==> src/rtl/manette_gen.sv <==
// ---------------------------------------------------------------------------
// manette_gen -- paddle column controller driven by two push buttons.
//
// Each raw button goes through a 2-flop synchroniser and its own debounce
// counter. A debounced rising level makes a move attempt. Holding the button
// makes a further attempt every REPEAT cycles. An attempt targets the
// neighbouring column. The target is accepted only if that column's stack
// height does not exceed the current paddle row.
//
// Parameters
//   NCOL     number of columns (2..16)
//   HW       width of height / row values
//   DEB      debounce stability length in cycles (>=1)
//   REPEAT   auto-repeat period in cycles (>=2)
//   INIT_COL column loaded at reset (< NCOL)
//   WRAP     0 = saturate at the edges, 1 = wrap around
//
// Ports
//   clk         single clock, rising edge
//   reset       asynchronous, active-low reset
//   boutonPlus  raw asynchronous move-right button
//   boutonMoins raw asynchronous move-left button
//   hauteurs    stack heights, column i at [i*HW +: HW]
//   row         current paddle row
//   col         registered current column
//   moved       one-cycle pulse when col changed
//   blocked     one-cycle pulse when a move attempt was refused
// ---------------------------------------------------------------------------
module manette_gen #(
  parameter int  NCOL     = 3,
  parameter int  HW       = 3,
  parameter int  DEB      = 4,
  parameter int  REPEAT   = 16,
  parameter int  INIT_COL = 1,
  parameter int  WRAP     = 0,
  localparam int CW       = (NCOL > 2) ? $clog2(NCOL) : 1
) (
  input  logic               clk,
  input  logic               reset,
  input  logic               boutonPlus,
  input  logic               boutonMoins,
  input  logic [NCOL*HW-1:0] hauteurs,
  input  logic [HW-1:0]      row,
  output logic [CW-1:0]      col,
  output logic               moved,
  output logic               blocked
);

  localparam int DW = (DEB > 1) ? $clog2(DEB) : 1;  // debounce counter width
  localparam int RW = $clog2(REPEAT);               // repeat counter width

  // Index 0 = plus button, index 1 = minus button.
  logic [1:0]         raw_s;
  logic [1:0]         sync1_q, sync2_q;
  logic [1:0]         lvl_q, lvl_d;
  logic [1:0][DW-1:0] deb_q, deb_d;
  logic [1:0][RW-1:0] rep_q, rep_d;
  logic [1:0]         fire_s;

  logic               try_plus_s, try_minus_s;
  logic               tgt_valid_s, accept_s;
  logic [CW-1:0]      tgt_s;
  logic [HW-1:0]      tgt_h_s;

  logic [CW-1:0]      col_q, col_d;
  logic               moved_q, moved_d;
  logic               blocked_q, blocked_d;

  assign raw_s = {boutonMoins, boutonPlus};

  // Debounce and auto-repeat per button; fire_s marks an attempt request.
  always_comb begin
    lvl_d  = lvl_q;
    deb_d  = '0;
    rep_d  = '0;
    fire_s = 2'b00;
    for (int b = 0; b < 2; b++) begin
      if (sync2_q[b] != lvl_q[b]) begin
        // The level flips on the DEB-th consecutive disagreeing sample.
        // The attempt is taken in that same cycle, so col updates at the
        // edge where the level flips.
        if (deb_q[b] == DW'(DEB - 1)) begin
          lvl_d[b] = sync2_q[b];
        end else begin
          deb_d[b] = deb_q[b] + DW'(1);
        end
      end else begin
        deb_d[b] = '0;
      end

      if (!lvl_d[b]) begin
        rep_d[b] = '0;
      end else if (!lvl_q[b]) begin
        fire_s[b] = 1'b1;
        rep_d[b]  = '0;
      end else if (rep_q[b] == RW'(REPEAT - 1)) begin
        fire_s[b] = 1'b1;
        rep_d[b]  = '0;
      end else begin
        rep_d[b] = rep_q[b] + RW'(1);
      end
    end
  end

  // Both buttons held: suppress attempts, but the counters keep running.
  assign try_plus_s  = fire_s[0] & ~(lvl_d[0] & lvl_d[1]);
  assign try_minus_s = fire_s[1] & ~(lvl_d[0] & lvl_d[1]);

  // Target column, edge handling, height lookup and next-state outputs.
  always_comb begin
    tgt_s       = col_q;
    tgt_valid_s = 1'b0;
    if (try_plus_s) begin
      if (col_q == CW'(NCOL - 1)) begin
        tgt_s       = '0;
        tgt_valid_s = (WRAP != 0);
      end else begin
        tgt_s       = col_q + CW'(1);
        tgt_valid_s = 1'b1;
      end
    end else if (try_minus_s) begin
      if (col_q == '0) begin
        tgt_s       = CW'(NCOL - 1);
        tgt_valid_s = (WRAP != 0);
      end else begin
        tgt_s       = col_q - CW'(1);
        tgt_valid_s = 1'b1;
      end
    end else begin
      tgt_s       = col_q;
      tgt_valid_s = 1'b0;
    end

    // The loop only covers real columns, so a non-power-of-two NCOL never
    // reads past the hauteurs vector.
    tgt_h_s = '0;
    for (int i = 0; i < NCOL; i++) begin
      if (tgt_s == CW'(i)) begin
        tgt_h_s = hauteurs[i*HW +: HW];
      end else begin
        tgt_h_s = tgt_h_s;
      end
    end
    accept_s = tgt_valid_s && (tgt_h_s <= row);

    col_d     = col_q;
    moved_d   = 1'b0;
    blocked_d = 1'b0;
    if (try_plus_s || try_minus_s) begin
      if (accept_s) begin
        col_d   = tgt_s;
        moved_d = 1'b1;
      end else begin
        blocked_d = 1'b1;
      end
    end else begin
      col_d = col_q;
    end
  end

  // State registers: synchronisers, debounce/repeat counters, outputs.
  always_ff @(posedge clk or negedge reset) begin
    if (!reset) begin
      sync1_q   <= 2'b00;
      sync2_q   <= 2'b00;
      lvl_q     <= 2'b00;
      deb_q     <= '0;
      rep_q     <= '0;
      col_q     <= CW'(INIT_COL);
      moved_q   <= 1'b0;
      blocked_q <= 1'b0;
    end else begin
      sync1_q   <= raw_s;
      sync2_q   <= sync1_q;
      lvl_q     <= lvl_d;
      deb_q     <= deb_d;
      rep_q     <= rep_d;
      col_q     <= col_d;
      moved_q   <= moved_d;
      blocked_q <= blocked_d;
    end
  end

  assign col     = col_q;
  assign moved   = moved_q;
  assign blocked = blocked_q;

endmodule
==> config.mk <==
export PLATFORM = ihp-sg13g2
export DESIGN_NAME = manette_gen
export DESIGN_NICKNAME = d
export VERILOG_FILES = /design/src/rtl/manette_gen.sv
export SDC_FILE = /design/constraint.sdc
export NUM_CORES = 1
export LEC_CHECK = 0
export BUFFER_PORTS_ARGS = -buffer_cell sg13g2_buf_2
export CAP_MARGIN = 20
export CORE_MARGIN = 30
export CORE_UTILIZATION = 56
export DETAILED_ROUTE_END_ITERATION = 12
export PLACE_DENSITY = 0.8
export SETUP_SLACK_MARGIN = 0.4
export SLEW_MARGIN = 20
export SYNTH_ARGS = -nofsm -noshare
export SYNTH_HDL_FRONTEND = slang
export SYNTH_SLANG_ARGS = --single-unit
==> constraint.sdc <==
create_clock -name clk -period 2.3 [get_ports clk]
set_input_delay 0.115 -clock clk [delete_from_list [all_inputs] [get_ports clk]]
set_output_delay 0.115 -clock clk [all_outputs]
set_load 0.05 [all_outputs]
==> flow_summary.toml, run 1 <==
[critical_path]
path_class = "flop to flop"
startpoint = "rep_q[4]"
path_cells = "nand3_1 > o21ai_1 > buf_2 > nand4_1 > buf_2 > nand3_1 > nor2_1 > a221oi_1 > nor3_2 > o21ai_1 > nand2_2 > mux2_1"
r2r-end = "col[1]"
r2r_start = "rep_q[4]"
crit_path_end_kind = "flop"
worst-r2r-setup-slack_ns = 0.42
critPathTopFamily = "compound AO/OA/AOI/OAI gates"
max_stage_delay_ns = 0.22
crit_required_ns = 2.38
slowest_stage = "dfrbpq_2"
critPathMaxFanout = 4
crit_path_start_kind = "flop"
cp.arrival_ns = 1.96
r2r_cells = 12
worstPathBufferInverterCount = 2

[die]
die_h_microns = 122.5
dieArea_sq_um = 15000
initial_utilization = 0.5838
core_area_sq_um = 3745
rows = 16
boundaryPins = 20
fp.dieW_microns = 122.5
tap_cells = 0

[clock_tree]
cts_buffer_depth = 2
cts_tree = "built"
clkSlewWorstSetupHoldPaths_ns = 0.06
numCtsBuffers = 5
cts_sinks = 22
cts.htree.levels = 2
clkLatencyLatePin_ns = 0.20
cts_root_buffer = "buf_2"

[sta]
final.setup.tns_ns = 0
hold_viol = 0
drv_fanout = 0
finalClockSkew_ns = 0.002569
final-max-slew-violation-count = 0
relSlewSlack = 0.8955
worst_slack_ns = 0.4209
fmax_mhz = 532.2
worstMarginPinSlew_ns = 0.2621
rsz0062_at_grt = "false"
period_needed_ns = 1.879
final-setup-viol-count = 0
holdWs_ns = 0.1530
timing.final.crit_share = 0.8170

[synthesis]
netlist_area_sq_um = 2186
syn_nets = 151
ys_types = 25
ys_seq_area_frac = 0.4930
synth_flop_cell = "dfrbpq_1"
synth_cells = 135
synth_area_per_cell_sq_um = 16.20
ys_seq_elements = 22
ys_warn_count = 1

[route]
routed_wl_mm = 4.891
num_vias = 1208
drt-metal2-wl_mm = 2.823
wl_metal3_mm = 1.816
firstDrtPassIters = 4
wire_per_inst_microns = 26.30
first_iter_violations = 49
vias_per_cell = 6.495
routed.top_layer = "Metal4"
wl_metal4_microns = 252
drc = 0
ant_nets = 0

[place]
dp_hpwl_mm = 3.504
place_area_sq_um = 2388
pre_cts_slack_ns = 0.3903
place.gp.congestion = 0.4932
numPortBuffers = 19

[status]
status = "completed"

[grt]
overflow = 0
first_global_vias = 1129
antenna_found_initial = 0
grt.total_usage = 0.04139
grt_pass1_wl_mm = 7.034
grt_max_degree = 9

[final_layout]
num_antenna_cells = 0
layout-drive-gt1-share = 0.2688
syn2layout_area_growth_pct = 22.16
fillers = 189
fin_nets = 202
stdcell_area_sq_um = 2671

[pwr]
p_total_mw = 1.495
peakVddDrop_mv = 3.484
powerDensity_nw_per_um2 = 559.7
leakagePower_nw = 80.72

[hold_path]
hp-class = "input pin to async pin"

[run]
drv_cap = 0
-- worst reg2reg max path: stages, from the launching register on --
cell	delay, ns
dfrbpq_2	0.22
nand3_1	0.11
o21ai_1	0.19
buf_2	0.14
nand4_1	0.16
buf_2	0.14
nand3_1	0.06
nor2_1	0.05
a221oi_1	0.20
nor3_2	0.06
o21ai_1	0.19
nand2_2	0.10
mux2_1	0.15
-- placed cells by master (no fill, tap or decap), types with 2 or more instances in the layout --
master / n
inv_1: 10
nor2_1: 16
xor2_1: 3
xnor2_1: 7
buf_2: 29
nand2_1: 9
dfrbpq_1: 13
and2_1: 3
and3_1: 4
o21ai_1: 6
and4_1: 2
nand2_2: 4
nand3_1: 16
a21oi_2: 2
mux2_1: 2
buf_1: 18
nor3_1: 2
inv_2: 2
a21oi_1: 5
dfrbpq_2: 9
a221oi_1: 5
dlygate4sd3_1: 2
nand4_1: 8
-- registers in the layout, summed over array words and instances, names as in the netlist --
signal and flops:
rep_q 8, deb_q 4, col 2, lvl_q 2
sync1_q 2, sync2_q 2, blocked 1, moved 1
-- worst max-delay path by stage --
| stage | end | slack [ns] | cells after the start |
|---|---|---|---|
| floorplan | col[1] | 0.60 | 10 |
| global placement | col[1] | 0.48 | 10 |
| detailed placement | col[1] | 0.39 | 10 |
| CTS | col[1] | 0.40 | 12 |
| global route | col[0] | 0.32 | 12 |
| finish | col[1] | 0.42 | 12 |
-- where the power goes --
group,total [mW],internal [mW],switching (mW)
clock,0.124,0.0460,0.0782
combinational,0.636,0.250,0.386
sequential,0.735,0.666,0.0685
-- final cells by class --
class / count / area (sq um) / share of cell area
flip-flops and latches: 22 / 1094 / 0.4096
multi-input cells: 103 / 1081 / 0.4049
repair buffers: 44 / 381.0 / 0.1427
inverters: 10 / 58.06 / 0.02174
clock buffers: 5 / 45.36 / 0.01698
clock inverters: 2 / 10.89 / 0.004076
-- per-layer routing --
layer,GRT usage,up-vias
Metal2,0.1119,545
Metal3,0.05977,63
Metal4,0,0
Metal1,-,600
Metal5,0,-
-- repair_timing --
action	CTS	global route
pin swaps	3	13
resized for setup	0	19
setup buffers	3	16
gates cloned	0	0
endpoints found under the setup margin	2	4
hold buffers	2	0
hold endpoints to repair	2	0
-- cells by family after synthesis --
group | Yosys count | synth area share
flops | 22 | 0.4930
simple gates | 71 | 0.2979
xor+xnor | 10 | 0.06639
mux | 2 | 0.01660
compound gates | 20 | 0.1004
buf+inv | 10 | 0.02573
-- cells in the mapped netlist (4+ instances only) --
cell type | instances | area, sq um
a221oi_1 | 5 | 72.58
and2_1 | 4 | 36.29
nor2_1 | 17 | 123.4
dfrbpq_1 | 22 | 1078
a21oi_1 | 6 | 54.43
nand2_1 | 12 | 87.09
and3_1 | 4 | 50.80
nand4_1 | 8 | 87.09
xnor2_1 | 7 | 101.6
nand3_1 | 16 | 145.2
o21ai_1 | 6 | 54.43
inv_1 | 9 | 48.99
-- through the flow --
step,util,instances
after CTS,0.6676,170
after detailed placement,0.6376,158
after global placement,0.6376,158
after floorplan,-,135
final,0.7132,186
after global routing,0.7132,186
(Power assumes the default switching activity.)
==> run 2: changes to the inputs <==
--- a/config.mk
+++ b/config.mk
@@ -8,9 +8,9 @@
 export BUFFER_PORTS_ARGS = -buffer_cell sg13g2_buf_2
 export CAP_MARGIN = 20
 export CORE_MARGIN = 30
-export CORE_UTILIZATION = 56
+export CORE_UTILIZATION = 51
 export DETAILED_ROUTE_END_ITERATION = 12
-export PLACE_DENSITY = 0.8
+export PLACE_DENSITY = 0.77
 export SETUP_SLACK_MARGIN = 0.4
 export SLEW_MARGIN = 20
 export SYNTH_ARGS = -nofsm -noshare
==> constraint.sdc (replaced) <==
create_clock -name clk -period 1.6 [get_ports clk]
set_input_delay 0.08 -clock clk [delete_from_list [all_inputs] [get_ports clk]]
set_output_delay 0.08 -clock clk [all_outputs]
set_load 0.05 [all_outputs]
==> flow_summary.toml, run 2 (synthesis results as in run 1) <==
[critical_path]
worst-r2r-setup-slack_ns = -0.17
r2r_start = "rep_q[1]"
max_stage_delay_ns = 0.20
cp.arrival_ns = 1.85
crit_required_ns = 1.68
r2r_cells = 11
cp-endpoint = "col[1]"
startpoint = "rep_q[1]"
r2r-end = "col[1]"
critPathMaxFanout = 4
crit_path_start_kind = "flop"
path_class = "flop to flop"
path_cells = "nand4_1 > a221oi_1 > buf_1 > nand3_1 > and4_1 > nor4_2 > mux2_1 > a21oi_2 > o21ai_1 > nand2_2 > mux2_1"
crit_path_end_kind = "flop"
slowest_stage = "dfrbpq_1"
cp_common_cell = "mux2_1"

[sta]
drv_fanout = 0
holdWs_ns = 0.06129
fmax_mhz = 565.5
worst_slack_ns = -0.1682
period_needed_ns = 1.768
rsz0062_at_grt = "true"
worstMarginPinSlew_ns = 0.2260
relSlewSlack = 0.9099
timing.final.crit_share = 1.105
hold_viol = 0
final-setup-viol-count = 4
final-max-slew-violation-count = 0
finalClockSkew_ns = 0.003651

[route]
ant_nets = 0
num_vias = 1238
wl_metal3_mm = 1.882
firstDrtPassIters = 4
wl_metal4_microns = 213
vias_per_cell = 6.039
drc = 0
wire_per_inst_microns = 21.80
first_iter_violations = 67
routed.top_layer = "Metal4"
routed_wl_mm = 4.469
drt-metal2-wl_mm = 2.373

[grt]
overflow = 0
grt_max_degree = 9
antenna_found_initial = 0
first_global_vias = 1247
grt.total_usage = 0.04111
grt_pass1_wl_mm = 7.322

[pwr]
leakagePower_nw = 96.85
powerDensity_nw_per_um2 = 785.5
peakVddDrop_mv = 7.703

[final_layout]
mostFrequentLayoutCell = "buf_1"
largest_register_ffs = 8
fin_nets = 221
mostFrequentLayoutCells = "38 x buf_1, 28 x buf_2, 19 x dfrbpq_1"
largest_registers = "rep_q x8, deb_q x4"
syn2layout_area_growth_pct = 27.80
regMostFlops = "rep_q"
stdcell_area_sq_um = 2794
num_antenna_cells = 0
layout-drive-gt1-share = 0.2000

[place]
place_area_sq_um = 2667
place.gp.congestion = 0.5126
numPortBuffers = 19
dp_hpwl_mm = 3.614

[run]
drv_cap = 0

[die]
dieArea_sq_um = 15740
boundaryPins = 20
die_h_microns = 125.5
fp.dieW_microns = 125.5
initial_utilization = 0.5251
tap_cells = 0
rows = 17
core_area_sq_um = 4164

[clock_tree]
clkSlewWorstSetupHoldPaths_ns = 0.07
cts_root_buffer = "buf_2"
cts_tree = "built"
clkLatencyLatePin_ns = 0.20
numCtsBuffers = 5
cts_buffer_depth = 2
cts.htree.levels = 2
cts_sinks = 22

[status]
violations = "negative setup slack"
status = "finished with violations"

[hold_path]
hp-class = "input pin to async pin"
[run 2: cell count changes in the layout (fill, tap and decap cells not counted), sizes merged]
cell  previous run  this run
buf             47        66
[run 2: critical path: cells and delay by family, from the launching register on]
kind,cells,cell delay (ns)
mux,2,0.28
simple gates,5,0.63
flops,1,0.20
buf+inv,1,0.12
compound gates,3,0.41
[run 2: timing repair]
action,CTS,global route
endpoints found under the setup margin,4,4
hold buffers,2,0
pin swaps,10,8
setup buffers,1,0
gates resized for setup,4,3
endpoints found under the hold margin,2,0
[run 2: how the worst min path moves through the flow]
stage | depth (start not counted) | start | slack (ns) | end
after floorplan | 0 | boutonPlus | 0.11 | sync1_q[0]
after global placement | 1 | boutonPlus | 0.17 | sync1_q[0]
after detailed placement | 1 | boutonMoins | 0.17 | sync1_q[1]
after CTS | 1 | reset | 0.05 | lvl_q[0]
after global routing | 1 | reset | 0.04 | lvl_q[0]
final | 1 | reset | 0.06 | lvl_q[0]
[run 2: layout make-up]
cell class,count,area [sq um]
sequential,22,1083
fill,224,1370
clock buffer,5,45.36
timing repair buffer,63,517.1
multi-input combinational,103,1080
clock inverter,2,10.89
inverter,10,58.06
[run 2: metrics by stage]
stage | setup slack [ns] | util | TNS, ns | std cells | total power, mW
2_1_floorplan | -0.03363 | - | -0.04885 | 135 | 1.622
3_3_place_gp | -0.1012 | 0.6405 | -0.3244 | 195 | 1.934
3_5_place_dp | -0.1476 | 0.6405 | -0.4941 | 195 | 1.969
4_1_cts | -0.1539 | 0.6680 | -0.5121 | 205 | 2.171
5_1_grt | -0.3228 | 0.6710 | -1.174 | 205 | 2.322
6_report | -0.1682 | 0.6710 | -0.5649 | 205 | 2.195
[run 2: power by group]
group	switching, mW	total [mW]	internal [mW]
registers	0.0648	1.02	0.951
clock network	0.112	0.178	0.0662
logic	0.580	1.00	0.421
total	0.757	2.19	1.44
[run 2: metal layers]
metal	up-vias	track usage
Metal1	643	-
Metal2	544	0.1094
Metal3	51	0.05987
Metal4	0	0.001173
Metal5	-	0
==> run 3: changes to the inputs <==
--- a/config.mk
+++ b/config.mk
@@ -7,10 +7,12 @@
 export LEC_CHECK = 0
 export BUFFER_PORTS_ARGS = -buffer_cell sg13g2_buf_2
 export CAP_MARGIN = 20
+export CELL_PAD_IN_SITES_DETAIL_PLACEMENT = 1
+export CELL_PAD_IN_SITES_GLOBAL_PLACEMENT = 2
 export CORE_MARGIN = 30
-export CORE_UTILIZATION = 51
+export CORE_UTILIZATION = 33
 export DETAILED_ROUTE_END_ITERATION = 12
-export PLACE_DENSITY = 0.77
+export PLACE_DENSITY_LB_ADDON = 0.1
 export SETUP_SLACK_MARGIN = 0.4
 export SLEW_MARGIN = 20
 export SYNTH_ARGS = -nofsm -noshare
==> flow_summary.toml, run 3 (synthesis results as in run 1) <==
[critical_path]
slowest_stage = "dfrbpq_1"
crit_path_start_kind = "flop"
critPathMaxFanout = 4
max_stage_delay_ns = 0.19
crit_required_ns = 1.68
cp.arrival_ns = 1.85
path_class = "flop to flop"
crit_path_end_kind = "flop"
path_cells = "nand4_1 > a221oi_1 > buf_2 > buf_2 > and2_2 > nor2_2 > a221oi_1 > a221oi_1 > nor3_1 > o21ai_1 > buf_2 > nand2_2 > mux2_1"

[grt]
antenna_found_initial = 0
first_global_vias = 1380
grt_max_degree = 9
grt.total_usage = 0.03801
overflow = 0
grt_pass1_wl_mm = 8.596

[die]
boundaryPins = 20
tap_cells = 0
core_area_sq_um = 6439
fp.dieW_microns = 141.4
initial_utilization = 0.3395
die_h_microns = 141.4
rows = 21
dieArea_sq_um = 19990

[sta]
relSlewSlack = 0.9121
worst_slack_ns = -0.1659
fmax_mhz = 566.3
hold_viol = 0
final-setup-viol-count = 4
timing.final.crit_share = 1.104
final.setup.tns_ns = -0.5465
period_needed_ns = 1.766
rsz0062_at_grt = "true"
final-max-slew-violation-count = 0
drv_fanout = 0
worstMarginPinSlew_ns = 0.2204
finalClockSkew_ns = 0.004396

[place]
place.gp.congestion = 0.4772
numPortBuffers = 19
dp_hpwl_mm = 4.148

[final_layout]
mostFrequentLayoutCells = "51 x buf_1, 26 x buf_2, 20 x dfrbpq_1"
largest_register_ffs = 8
mostFrequentLayoutCell = "buf_1"
regMostFlops = "rep_q"
num_antenna_cells = 0
fin_nets = 236
postLayoutCoreUtil = 0.4587
syn2layout_area_growth_pct = 35.10
largest_registers = "rep_q x8, deb_q x4"
layout-drive-gt1-share = 0.2081

[route]
firstDrtPassIters = 2
wire_per_inst_microns = 23.29
drc = 0
routed_wl_mm = 5.147
num_vias = 1189
ant_nets = 0
vias_per_cell = 5.380
first_iter_violations = 43

[clock_tree]
cts_buffer_depth = 2
clkLatencyLatePin_ns = 0.20
cts_tree = "built"
cts_sinks = 22
clkSlewWorstSetupHoldPaths_ns = 0.05
cts_root_buffer = "buf_4"
numCtsBuffers = 5
cts.htree.levels = 2

[pwr]
powerDensity_nw_per_um2 = 814.5
p_total_mw = 2.406
leakagePower_nw = 207.8
peakVddDrop_mv = 6.001

[hold_path]
hp-class = "input pin to async pin"

[run]
drv_cap = 0

[status]
status = "finished with violations"
violations = "negative setup slack"
run 3: worst paths after layout:
check	start	to	slack, ns	cells after the start
worst max-delay path	rep_q[0]	col[1]	-0.17	13
max in group asynchronous	reset	deb_q[3]	1.17	2
worst min-delay path	reset	lvl_q[1]	0.13	1
min in group clk	row[2]	col[0]	0.19	5
worst max register to register	rep_q[0]	col[1]	-0.17	13
worst min register to register	sync1_q[0]	sync2_q[0]	0.20	0
run 3: layer usage:
metal	wire, microns	GRT usage	vias to the layer above
Metal1	-	-	674
Metal4	8	0	0
Metal5	0	0	-
Metal3	2111	0.06190	2
Metal2	3027	0.09357	513
run 3: timing repair:
action,4_1_cts,5_1_grt
hold buffers,2,0
pin swaps,11,11
resized for setup,7,2
endpoints found under the setup margin,4,4
setup buffers,6,2
hold endpoints to repair,2,0
run 3: stage by stage:
| step | cell area (sq um) | instances | worst slack [ns] | hold slack (ns) |
|---|---|---|---|---|
| 5_1_grt | 2954 | 221 | -0.3650 | 0.1237 |
| 4_1_cts | 2934 | 219 | -0.2001 | 0.1265 |
| 2_1_floorplan | 2192 | 135 | -0.03363 | 0.1122 |
| 6_report | 2954 | 221 | -0.1659 | 0.1319 |
| 3_3_place_gp | 2727 | 203 | -0.2399 | 0.1715 |
| 3_5_place_dp | 2727 | 203 | -0.2675 | 0.1718 |
run 3: power by group:
part           internal [mW]  switching (mW)
clock network          0.126           0.128
logic                  0.494           0.639
registers              0.953          0.0655
total                   1.57           0.832
run 3: cell type report:
type,instances,area (sq um)
flip-flops and latches,22,1081
multi-input cells,103,1092
inverters,10,58.06
clock buffers,6,79.83
fillers,480,3485
repair buffers,78,631.4
clock inverters,2,10.89
run 3: critical path, delay by kind of cell, from the launching register on:
| kind | cells | cell delay (ns) |
|---|---|---|
| compound gates | 4 | 0.52 |
| flops | 1 | 0.19 |
| mux | 1 | 0.15 |
| simple gates | 5 | 0.50 |
| buf+inv | 3 | 0.30 |
